==> config.mk <==
export PLATFORM = ihp-sg13g2
export DESIGN_NAME = assoc_buffer_driver
export DESIGN_NICKNAME = d
export VERILOG_FILES = /design/src/rtl/assoc_buffer_driver.sv
export SDC_FILE = /design/constraint.sdc
export NUM_CORES = 1
export LEC_CHECK = 0
export ABC_CLOCK_PERIOD_IN_PS = 900
export BUFFER_PORTS_ARGS = -buffer_cell sg13g2_buf_1
export CORE_ASPECT_RATIO = 1.1
export CORE_UTILIZATION = 35
export CTS_BUF_LIST = sg13g2_buf_8
export CTS_CLUSTER_SIZE = 5
export DETAILED_ROUTE_END_ITERATION = 8
export PLACE_DENSITY = 0.62
export REMOVE_ABC_BUFFERS = 1
export SETUP_SLACK_MARGIN = 0.1
export SYNTH_ARGS = -nofsm -noshare
export SYNTH_HDL_FRONTEND = slang
export SYNTH_SLANG_ARGS = --single-unit
==> constraint.sdc <==
create_clock -name clk -period 0.9 [get_ports clk]
set_input_delay 0.18 -clock clk [delete_from_list [all_inputs] [get_ports clk]]
set_output_delay 0.18 -clock clk [all_outputs]
set_load 0.03 [all_outputs]
==> src/rtl/assoc_buffer_driver.sv <==
// Sequencer that turns host requests into single-cycle associative-buffer commands and returns the sampled result.
// Optional statistics counters are built only when ASSOC_DRV_STATS_EN is defined.
module assoc_buffer_driver #(
    parameter int KEY_WIDTH    = 2,
    parameter int DATA_WIDTH   = 4,
    parameter int RESP_LATENCY = 1,
    parameter int STAT_WIDTH   = 16
) (
    input  logic                  clk,
    input  logic                  rst,
    input  logic                  req_valid,
    output logic                  req_ready,
    input  logic [1:0]            req_op,
    input  logic [KEY_WIDTH-1:0]  req_key,
    input  logic [DATA_WIDTH-1:0] req_data,
    output logic                  resp_valid,
    input  logic                  resp_ready,
    output logic [DATA_WIDTH-1:0] resp_data,
    output logic                  resp_hit,
    output logic [1:0]            buf_ctrl,
    output logic [KEY_WIDTH-1:0]  buf_key,
    output logic [DATA_WIDTH-1:0] buf_data_input,
    input  logic [DATA_WIDTH-1:0] buf_data_output,
    input  logic                  buf_valid,
    output logic [STAT_WIDTH-1:0] stat_cmds,
    output logic [STAT_WIDTH-1:0] stat_hits
);

    typedef enum logic [1:0] {
        S_IDLE,
        S_ISSUE,
        S_WAIT,
        S_RESP
    } state_t;

    localparam logic [1:0] OP_NONE  = 2'd0;
    localparam logic [3:0] LAT_LOAD = 4'(RESP_LATENCY - 1);

    state_t                state_q, state_d;
    logic [1:0]            op_q, op_d;
    logic [KEY_WIDTH-1:0]  key_q, key_d;
    logic [DATA_WIDTH-1:0] data_q, data_d;
    logic [3:0]            cnt_q, cnt_d;
    logic [DATA_WIDTH-1:0] resp_data_q, resp_data_d;
    logic                  resp_hit_q, resp_hit_d;

    always_ff @(posedge clk) begin
        if (rst) begin
            state_q     <= S_IDLE;
            op_q        <= OP_NONE;
            key_q       <= '0;
            data_q      <= '0;
            cnt_q       <= '0;
            resp_data_q <= '0;
            resp_hit_q  <= 1'b0;
        end else begin
            state_q     <= state_d;
            op_q        <= op_d;
            key_q       <= key_d;
            data_q      <= data_d;
            cnt_q       <= cnt_d;
            resp_data_q <= resp_data_d;
            resp_hit_q  <= resp_hit_d;
        end
    end

    always_comb begin
        state_d     = state_q;
        op_d        = op_q;
        key_d       = key_q;
        data_d      = data_q;
        cnt_d       = cnt_q;
        resp_data_d = resp_data_q;
        resp_hit_d  = resp_hit_q;
        case (state_q)
            S_IDLE: begin
                if (req_valid) begin
                    op_d   = req_op;
                    key_d  = req_key;
                    data_d = req_data;
                    // NONE never touches the buffer and answers a miss immediately
                    if (req_op == OP_NONE) begin
                        state_d     = S_RESP;
                        resp_data_d = '0;
                        resp_hit_d  = 1'b0;
                    end else begin
                        state_d = S_ISSUE;
                    end
                end
            end
            S_ISSUE: begin
                state_d = S_WAIT;
                cnt_d   = LAT_LOAD;
            end
            S_WAIT: begin
                if (cnt_q == 4'd0) begin
                    resp_data_d = buf_data_output;
                    resp_hit_d  = buf_valid;
                    state_d     = S_RESP;
                end else begin
                    cnt_d = cnt_q - 4'd1;
                end
            end
            S_RESP: begin
                if (resp_ready) begin
                    state_d = S_IDLE;
                end
            end
            default: state_d = S_IDLE;
        endcase
    end

    assign req_ready      = (state_q == S_IDLE);
    assign resp_valid     = (state_q == S_RESP);
    assign resp_data      = resp_data_q;
    assign resp_hit       = resp_hit_q;
    assign buf_ctrl       = (state_q == S_ISSUE) ? op_q : OP_NONE;
    assign buf_key        = key_q;
    assign buf_data_input = data_q;

`ifdef ASSOC_DRV_STATS_EN
    function automatic logic [STAT_WIDTH-1:0] sat_inc(input logic [STAT_WIDTH-1:0] v);
        return (v == {STAT_WIDTH{1'b1}}) ? v : v + 1'b1;
    endfunction

    logic [STAT_WIDTH-1:0] cmds_q, cmds_d;
    logic [STAT_WIDTH-1:0] hits_q, hits_d;
    logic                  sample_hit;

    assign sample_hit = (state_q == S_WAIT) && (cnt_q == 4'd0) && buf_valid;

    always_comb begin
        cmds_d = cmds_q;
        hits_d = hits_q;
        if (state_q == S_ISSUE) begin
            cmds_d = sat_inc(cmds_q);
        end
        if (sample_hit) begin
            hits_d = sat_inc(hits_q);
        end
    end

    always_ff @(posedge clk) begin
        if (rst) begin
            cmds_q <= '0;
            hits_q <= '0;
        end else begin
            cmds_q <= cmds_d;
            hits_q <= hits_d;
        end
    end

    assign stat_cmds = cmds_q;
    assign stat_hits = hits_q;
`else
    assign stat_cmds = '0;
    assign stat_hits = '0;
`endif

endmodule

; ---- Word level (Yosys, flattened, before mapping)
; Cells that the tools add are included.
[totals]
reg_bits = 19
out_inout_bits = 47
input_bits = 17
[classes]
n_eq_ne = 8
add_sub_neg = 1
mux = 16
reduce_logical = 9
[ops]
columns = op, n
row1 = $mux 4, 4
row2 = $pmux 4 s2, 2
row3 = $mux 2, 5
row4 = $pmux 2 s4, 1
row5 = $ne 2x2->1 const B, 3
row6 = $eq 2x2->1 const B, 2
row7 = $logic_not 2->1, 2
row8 = $logic_not 4->1, 1
row9 = $ne 2x1->1 const B, 2
row10 = $reduce_and 2->1, 2
row11 = $reduce_and 4->1, 1
row12 = $reduce_bool 2->1, 2
row13 = $sub 4x1->4 const B, 1
row14 = $mux 1, 3
row15 = $reduce_and 3->1, 1
row16 = $eq 2x1->1 const B, 1
row17 = $pmux 1 s2, 1

; ---- Longest topological paths before layout
; Gate-level depths: netlist (run 1).
[logic_depth]
depth_word = 4
mapped_depth = 5
ltp_nobuf = 4

; ---- Least setup slack after synthesis (run 1)
; Ideal clock, no wire load.
[synth_path]
path_kind = register to register
from = register state_q[1]
to = register data_q[1] (netlist: buf_data_input[1])
period_less_slack_ns = 0.850
required_time_ns = 0.774
n_path_buf = 1
setup_ns = 0.126
t_arrival_ns = 0.724
stages_incl_launch_ff = 6
setup_slack_ns = 0.050
cell_sequence = dfrbpq_1 > nor2_2 > and2_1 > buf_2 > nand2_1 > a21oi_1
[synth_via]
elab_chain_len = 2
[synth_rtl]
columns = item, line
row1 = start: declaration, 39  ; state_t state_q, state_d;
row2 = start signal: assignment, 57  ; state_q <= state_d;
row3 = $logic_not 2->1, --
row4 = named net req_ready, 12  ; output logic req_ready,
row5 = $reduce_and 2->1 (no source line), --
row6 = end signal: assignment, 60  ; data_q <= data_d;
row7 = end: declaration, 42  ; logic [DATA_WIDTH-1:0] data_q, data_d;
; The timed path passes the listed nets, and every way through them passes these cells.
; A chain may end at the register's enable or synchronous reset.

; ---- Worst setup path in the final report (run 1)
[layout_path]
from = register cnt_q[1]
to = register resp_data_q[2] (netlist: resp_data[2])
[layout_via]
elab_chain_len = 3
[layout_rtl]
columns = item, line
row1 = start: declaration, 43  ; logic [3:0] cnt_q, cnt_d;
row2 = start signal: assignment, 61  ; cnt_q <= cnt_d;
row3 = $logic_not 4->1, 96  ; if (cnt_q == 4'd0) begin
row4 = $ne 2x2->1 (no source line), --
row5 = $reduce_and 4->1 (no source line), --
row6 = end signal: assignment, 62  ; resp_data_q <= resp_data_d;
row7 = end: declaration, 44  ; logic [DATA_WIDTH-1:0] resp_data_q, resp_data_d;
; Every way passes these cells.

==> results.json, run 1 <==
{
  "status": "completed",
  "area_delta_synth_final_pct": 50.0,
  "hpwl_um": 3540,
  "crit_chain": "or2_1 -> nor4_2 -> buf_4 -> nand2_1 -> a21oi_1",
  "rows": 20,
  "start_util": 0.363,
  "cts_sinks": 19,
  "routedWlPerCell_um": 21.7,
  "grt_pass1_vias": 1054,
  "yosys_register_bits": 19,
  "cts-root-buf": "buf_8",
  "internal-power_uw": 1840,
  "cp.required_ns": 0.91,
  "seqPwrFrac": 0.521,
  "post-route-period-util": 0.994,
  "drc": 0,
  "slew_headroom": 0.913,
  "dieHeight_um": 113,
  "die_w_um": 106,
  "h-tree-depth": 2,
  "crit_family": "simple AND/OR/NAND/NOR gates",
  "place.gp.congestion": 0.527,
  "grt_max_degree": 9,
  "clock_skew_ns": 0.00136,
  "hold_ws_ns": 0.209,
  "place_area_um2": 2340,
  "grt_overflow": 0,
  "yosysTopAreaCell": "dfrbpq_1",
  "worstPathMaxFanout": 5,
  "dp_slack_ns": -0.0673,
  "tap_cells": 0,
  "syn_area_um2": 1930,
  "synth_cell_types": 24,
  "ir_drop_mv": 10.6,
  "firstDrtPassIters": 4,
  "vias": 1007,
  "avgSynthCellArea_um2": 14.1,
  "p_sw_frac": 0.233,
  "antenna_found_initial": 0,
  "switchingPower_uw": 559,
  "period_needed_ns": 0.895,
  "final_nets": 235,
  "io_pins": 64,
  "cp_slowest_stage_delay_ns": 0.17,
  "synth_top_area_frac": 0.484,
  "diodes": 0,
  "worst_pin_slew_ns": 0.219,
  "slew_viol_final": 0,
  "vias_per_cell": 4.64,
  "synth-main-ff-cell": "dfrbpq_1",
  "yosys-top-cells-area": "dfrbpq_1, buf_1, nand2_1",
  "setup_viol_count_final": 0,
  "yosysWarnings": 1,
  "crit_path_end_kind": "flop",
  "fmax_mhz": 1120,
  "coreArea_um2": 5300,
  "cts_tree": "built",
  "cap_violations": 0,
  "p_per_area_nw_per_um2": 832,
  "leakage_uw": 0.166,
  "drv_fanout": 0,
  "clock_latency_ns": 0.14,
  "fin_area_um2": 2890,
  "globalRouteTotalUtil": 0.0534,
  "routed_wl_um": 4720,
  "ant_nets": 0,
  "crit_buf_inv": 1,
  "path_class": "reg -> reg",
  "die_area_um2": 11900,
  "rsz0062_at_grt": "yes",
  "post-route-util": 0.545,
  "grt_pass1_wl_um": 6710,
  "synth_cells": 137,
  "p_comb_frac": 0.216,
  "setup_slack_ns": 0.00546,
  "crit_slowest_cell": "dfrbpq_1",
  "instances_no_fill": 217,
  "drive_gt1_frac": 0.267,
  "port_buffers": 31,
  "placed_cells": 193,
  "clock_power_share": 0.264,
  "clk_path_buf_depth": 2,
  "cp.arrival_ns": 0.91,
  "hold_violations": 0,
  "hp-class": "in -> reg",
  "first_iter_violations": 80,
  "path_clk_slew_ns": 0.03,
  "postCtsHoldBufs": 0,
  "ys_seq_area_frac": 0.484,
  "cp-start-kind": "flop",
  "cts_inserted_buffers": 5
}
==> flip-flops by register name, indices dropped and copies added (netlist names) <==
signal / count
state_q: 2
cnt_q: 4
resp_data: 4
buf_key: 2
resp_hit: 1
buf_data_input: 4
op_q: 2
==> cell usage in the layout, fill, tap and decap left out, drive strengths merged <==
cell,instances
nor4,3
or2,3
or4,1
nor3,2
nand2b,2
tiehi,19
o21ai,2
a22oi,2
inv,4
dfrbpq,19
buf,67
nand3b,1
nor2b,4
and2,4
nand2,24
nor2,3
nand3,6
tielo,32
a21oi,17
a221oi,2
==> stage by stage <==
step	TNS, ns	power, µW
2_1_floorplan	-0.266	1490
3_3_place_gp	0	1590
3_5_place_dp	-0.0673	1600
4_1_cts	0	2300
5_1_grt	-0.229	2500
6_report	0	2400
==> worst register-to-register path: cells and delay by family, from the launching register on <==
family	cells	stage delay (ns)
flops	1	0.17
compound gates	1	0.06
simple gates	3	0.39
buf+inv	1	0.15
==> layer usage <==
metal / routed length [µm] / track usage / vias up
Metal2: 2790 / 0.144 / 423
Metal5: 0 / 0 / -
Metal1: - / - / 549
Metal3: 1740 / 0.0732 / 35
Metal4: 189 / 0.00575 / 0
==> repair_timing <==
| item | CTS | global route |
|---|---|---|
| resized for setup | 29 | 31 |
| setup buffers | 9 | 9 |
| pin swaps | 21 | 18 |
| endpoints found under the setup margin | 21 | 22 |
==> Yosys cell counts (3+ instances only) <==
master and number:
inv_1 3, buf_1 34, a21oi_1 17, nor2b_1 4, dfrbpq_1 19, and2_1 4
nand2_1 24, or2_1 3, nand3_1 6
==> kinds of logic (layout without fill, tap and decap cells) <==
logic type / Yosys count / after routing / share of synthesized area
AOI/OAI and AO/OA: 23 / 23 / 0.116
and+or+nand+nor: 53 / 53 / 0.239
DFF: 19 / 19 / 0.484
other: 2 / 51 / 0.00754
buffers and inverters: 40 / 71 / 0.154
==> worst paths after layout <==
check	from	end	slack (ns)	cells after the start
max	cnt_q[1]$_SDFFE_PP0P_	resp_data[2]$_SDFFE_PP0P_	0.005	5
min	buf_data_output[2]	resp_data[2]$_SDFFE_PP0P_	0.21	3
max reg2reg	cnt_q[1]$_SDFFE_PP0P_	resp_data[2]$_SDFFE_PP0P_	0.005	5
min reg2reg	buf_data_input[3]$_SDFFE_PP0P_	buf_data_input[3]$_SDFFE_PP0P_	0.29	2
==> power by group through the flow <==
stage               registers (µW)  logic [µW]  clock network (µW)
floorplan                     1290         196                   0
CTS                           1240         408                 652
global route                  1250         560                 690
detailed placement            1250         351                   0
finish                        1250         518                 633
global placement              1250         341                   0
==> cell type report <==
class	instances	area, µm²
inverters	3	16.3
multi-input cells	76	822
flip-flops and latches	19	936
fillers	309	2410
tie cells	51	370
repair buffers	62	619
clock buffers	5	118
clock inverters	1	5.44
No activity file was read; power rests on OpenSTA's default activity.
==> run 2, diff against run 1 <==
GPL_TIMING_DRIVEN = 0   (was unset)
==> run 2 against run 1 <==
  * The flow now finishes with violations (negative setup slack)
  * Routed wire length grew 6.7%
  * Flip-flop and latch count unchanged
  * Core utilization increased by 2.6 points
  * Clock-buffer cell count is the same
  * Maximum frequency shrank 4.8%
  * Critical path depth increased by 1
  * First-iteration DRC count down 10%
  * Worst setup slack worse by 0.045 ns
==> results.json, run 2 (synthesis results as in run 1) <==
{
  "rsz0062_at_grt": "yes",
  "instances_no_fill": 221,
  "drv_fanout": 0,
  "grt_overflow": 0,
  "die_w_um": 106,
  "num-fill-cells": 301,
  "dieHeight_um": 113,
  "grt_pass1_wl_um": 6940,
  "path_class": "reg -> reg",
  "cp.required_ns": 0.92,
  "crit_buf_inv": 3,
  "crit_slowest_cell": "or4_1",
  "firstDrtPassIters": 4,
  "place.gp.congestion": 0.529,
  "vias": 1072,
  "min-delay-start": "buf_data_output[2]",
  "slew_headroom": 0.902,
  "rows": 20,
  "diodes": 0,
  "drc": 0,
  "antenna_found_initial": 0,
  "tap_cells": 0,
  "p_sw_frac": 0.238,
  "routed_wl_um": 5030,
  "internal-power_uw": 1900,
  "placed_cells": 186,
  "start_util": 0.363,
  "hold_violations": 0,
  "hp-class": "in -> reg",
  "leakage_uw": 0.161,
  "postCtsHoldBufs": 0,
  "cp-start-kind": "flop",
  "h-tree-depth": 2,
  "metal2_length_um": 2890,
  "layout_common_cells": "buf_1, tielo, nand2_2, tiehi",
  "grt_max_degree": 9,
  "seqPwrFrac": 0.502,
  "io_pins": 64,
  "switchingPower_uw": 592,
  "status": "finished, violations left",
  "post-route-util": 0.571,
  "crit_chain": "buf_8 -> buf_16 -> or4_1 -> buf_8 -> nand3_1 -> a21oi_1",
  "first_iter_violations": 72,
  "die_area_um2": 11900,
  "regArea_um2": 940,
  "cts_inserted_buffers": 5,
  "setup_slack_ns": -0.0395,
  "cts_tree": "built",
  "area_delta_synth_final_pct": 57.0,
  "crit_path_end_kind": "flop",
  "globalRouteTotalUtil": 0.0563,
  "path_clk_slew_ns": 0.03,
  "ant_nets": 0,
  "worstPathMaxFanout": 7,
  "violations": "negative setup slack",
  "dr_wl_metal4_um": 210,
  "cp-startpoint": "state_q[0]$_SDFFE_PP0P_",
  "cts-root-buf": "buf_8",
  "drive_gt1_frac": 0.303,
  "cp.arrival_ns": 0.96,
  "post-route-period-util": 1.04,
  "hpwl_um": 3420,
  "p_per_area_nw_per_um2": 824,
  "routed-wl-metal3_um": 1930,
  "worst_pin_slew_ns": 0.245,
  "clock_latency_ns": 0.14,
  "power_uw": 2490,
  "crit_family": "simple AND/OR/NAND/NOR gates",
  "period_needed_ns": 0.939,
  "port_buffers": 31,
  "clk_path_buf_depth": 2,
  "coreArea_um2": 5300,
  "r2r-start": "state_q[0]$_SDFFE_PP0P_",
  "ir_drop_mv": 5.16,
  "slew_viol_final": 0,
  "crit_top_cell": "buf_8",
  "multi_input_area_um2": 844,
  "cts_sinks": 19,
  "grt_pass1_vias": 1011,
  "final_common_cell": "buf_1",
  "setup_viol_count_final": 17,
  "fmax_mhz": 1060,
  "final_nets": 239,
  "clock_power_share": 0.257,
  "vias_per_cell": 4.85,
  "clock_skew_ns": 0.00172,
  "routedWlPerCell_um": 22.8,
  "cap_violations": 0,
  "cp_slowest_stage_delay_ns": 0.25,
  "p_comb_frac": 0.241
}
## run 2: final timing paths
kind	depth (start not counted)	endpoint	slack, ns
max reg2reg	6	resp_data[0]$_SDFFE_PP0P_	-0.04
max	6	resp_data[0]$_SDFFE_PP0P_	-0.04
min reg2reg	2	op_q[1]$_SDFFE_PP0P_	0.30
min	3	resp_data[2]$_SDFFE_PP0P_	0.21
## run 2: through the flow
stage / setup TNS, ns / worst slack, ns / area [µm²] / hold WS [ns]
2_1_floorplan: -0.266 / -0.0202 / 2000 / 0.233
3_3_place_gp: -0.608 / -0.0692 / 2230 / 0.282
3_5_place_dp: -1.56 / -0.150 / 2270 / 0.286
4_1_cts: -0.0183 / -0.0117 / 2840 / 0.202
5_1_grt: -1.13 / -0.0821 / 3020 / 0.211
6_report: -0.368 / -0.0395 / 3020 / 0.209
## run 2: repair_timing
action | CTS | global route
resized for setup | 51 | 18
setup buffers | 21 | 8
pin swaps | 30 | 34
setup endpoints to repair | 21 | 22
## run 2: power groups by stage
stage / combinational [µW] / clock, µW / sequential [µW]
detailed placement: 329 / 0 / 1250
finish: 600 / 639 / 1250
CTS: 495 / 647 / 1250
floorplan: 196 / 0 / 1290
global route: 641 / 691 / 1250
global placement: 302 / 0 / 1260
## run 2: cell type report
| cell class | instances | share of cell area |
|---|---|---|
| clock buffers | 5 | 0.0390 |
| clock inverters | 1 | 0.00180 |
| inverters | 3 | 0.00600 |
| multi-input cells | 76 | 0.279 |
| flip-flops and latches | 19 | 0.311 |
| tie cells | 51 | 0.122 |
| repair buffers | 66 | 0.241 |
## run 2: metal layers
metal,part of all wire,GRT usage
Metal4,0.042,0.00287
Metal2,0.57,0.156
Metal3,0.38,0.0766
Metal5,0,0
## run 2: worst register-to-register path: stages, from the launching register on
cell	delay (ns)
dfrbpq_1	0.19
buf_8	0.09
buf_16	0.07
or4_1	0.25
buf_8	0.10
nand3_1	0.04
a21oi_1	0.07
==> run 3, diff against run 2 <==
CTS_BUF_LIST = unset   (was sg13g2_buf_8)
PLACE_DENSITY = 0.61   (was 0.62)
==> run 3 against run 2 <==
  * The flow still finishes with violations (negative setup slack)
  * Clock power fell by 38%
  * Die area did not move
  * Routed wire length fell by 9.3%
  * First-iteration DRC count fell by 47%
  * Critical path type is now reg -> out
  * Largest power group unchanged
==> results.json, run 3 (synthesis results as in run 1) <==
{
  "clk_path_buf_depth": 2,
  "firstDrtPassIters": 4,
  "final_nets": 233,
  "drive_gt1_frac": 0.270,
  "p_comb_frac": 0.233,
  "min-delay-start": "req_data[1]",
  "worstPathMaxFanout": 5,
  "cp-start-kind": "flop",
  "hpwl_um": 3420,
  "dieHeight_um": 113,
  "rsz0062_at_grt": "yes",
  "post-route-period-util": 1.05,
  "switchingPower_uw": 524,
  "path_clk_slew_ns": 0.04,
  "cts_tree": "built",
  "path_class": "reg -> out",
  "drv_fanout": 0,
  "grt_use_metal3": 0.0816,
  "fmax_mhz": 1060,
  "period_needed_ns": 0.946,
  "crit_chain": "buf_8 -> nor2b_2 -> and2_1 -> buf_8",
  "busiest_layer": "Metal2",
  "crit_top_cell": "buf_8",
  "vias": 975,
  "cp_slowest_stage_delay_ns": 0.19,
  "ir_drop_mv": 7.06,
  "grt_overflow": 0,
  "first_iter_violations": 38,
  "hp-class": "in -> reg",
  "start_util": 0.363,
  "r2r_end": "resp_data[0]$_SDFFE_PP0P_",
  "area_delta_synth_final_pct": 45.7,
  "grt_pass1_wl_um": 6720,
  "die_w_um": 106,
  "worstHoldEndpoint": "buf_data_input[1]$_SDFFE_PP0P_",
  "min_path_cells": 3,
  "status": "finished, violations left",
  "antenna_found_initial": 0,
  "rows": 20,
  "clock_skew_ns": 0.00290,
  "layout_common_cells": "buf_1, tielo, tiehi, nand2_2, dfrbpq_1",
  "place_area_um2": 2270,
  "gr-usage-metal2": 0.140,
  "cap_violations": 0,
  "routedWlPerCell_um": 21.2,
  "cp.required_ns": 0.72,
  "clock_power_share": 0.186,
  "clock_latency_ns": 0.19,
  "power_uw": 2140,
  "hold_violations": 0,
  "place.gp.congestion": 0.538,
  "crit_path_end_kind": "output port",
  "grt_max_degree": 9,
  "h-tree-depth": 2,
  "final_common_cell": "buf_1",
  "p_per_area_nw_per_um2": 764,
  "rr_worst_depth": 5,
  "setup_viol_count_final": 17,
  "metal4_usage": 0,
  "cts-root-buf": "buf_4",
  "globalRouteTotalUtil": 0.0537,
  "routed_wl_um": 4560,
  "seqPwrFrac": 0.581,
  "drc": 0,
  "num-fill-cells": 322,
  "postCtsHoldBufs": 0,
  "slew_headroom": 0.912,
  "port_buffers": 31,
  "reg2reg_slack_ns": -0.02,
  "fin_area_um2": 2810,
  "violations": "negative setup slack",
  "cts_sinks": 19,
  "crit_slowest_cell": "dfrbpq_2",
  "vias_per_cell": 4.53,
  "r2r-start": "cnt_q[2]$_SDFFE_PP0P_",
  "slew_viol_final": 0,
  "internal-power_uw": 1620,
  "worst_pin_slew_ns": 0.220,
  "grt_pass1_vias": 1001,
  "coreArea_um2": 5300,
  "io_pins": 64,
  "die_area_um2": 11900,
  "ant_nets": 0,
  "tap_cells": 0,
  "post-route-util": 0.529,
  "p_sw_frac": 0.244,
  "leakage_uw": 0.167,
  "cp.arrival_ns": 0.77,
  "setup_slack_ns": -0.0462,
  "cts_inserted_buffers": 5,
  "diodes": 0
}
run 3: cell type report:
cell class                      count  area (µm²)  area share
Multi-Input combinational cell     76         809       0.288
Clock inverter                      1        5.44     0.00194
Inverter                            3        18.1     0.00647
Clock buffer                        5        72.6      0.0259
Sequential cell                    19         940       0.335
Timing Repair Buffer               60         590       0.210
Tie cell                           51         370       0.132
run 3: power by group through the flow:
stage	combinational (µW)	sequential, µW	clock (µW)
finish	499	1250	399
global route	540	1250	447
CTS	441	1240	416
detailed placement	329	1250	0
global placement	303	1260	0
floorplan	196	1290	0
run 3: per-stage QoR:
step,setup slack (ns),hold WS [ns],setup TNS [ns],cells
finish,-0.0462,0.164,-0.358,215
detailed placement,-0.148,0.290,-1.62,186
global placement,-0.0913,0.282,-0.761,180
global route,-0.104,0.155,-1.45,215
floorplan,-0.0202,0.233,-0.266,149
CTS,-0.0606,0.152,-0.352,205
run 3: critical path: cells and delay by family, from the launching register on:
kind / cells / cell delay, ns
buffers and inverters: 2 / 0.15
and+or+nand+nor: 2 / 0.24
DFF: 1 / 0.19
run 3: how the worst max path moves through the flow:
stage | from | endpoint | cells after the start
floorplan | state_q[0]$_SDFFE_PP0P_ | buf_data_input[0]$_SDFFE_PP0P_ | 4
global placement | state_q[1]$_SDFFE_PP0P_ | resp_data[0]$_SDFFE_PP0P_ | 4
detailed placement | state_q[0]$_SDFFE_PP0P_ | resp_hit$_SDFFE_PP0P_ | 5
CTS | state_q[0]$_SDFFE_PP0P_ | buf_ctrl[1] | 4
global route | state_q[0]$_SDFFE_PP0P_ | buf_ctrl[0] | 4
finish | state_q[0]$_SDFFE_PP0P_ | buf_ctrl[0] | 4
run 3: timing repair:
item / 4_1_cts / 5_1_grt
endpoints found under the setup margin: 21 / 22
gates resized for setup: 43 / 20
setup buffers: 13 / 10
pin swaps: 19 / 27
run 3: routing by layer:
metal / routed length (µm) / share of wire
Metal4: 57 / 0.012
Metal2: 2640 / 0.58
Metal5: 0 / 0
Metal3: 1870 / 0.41
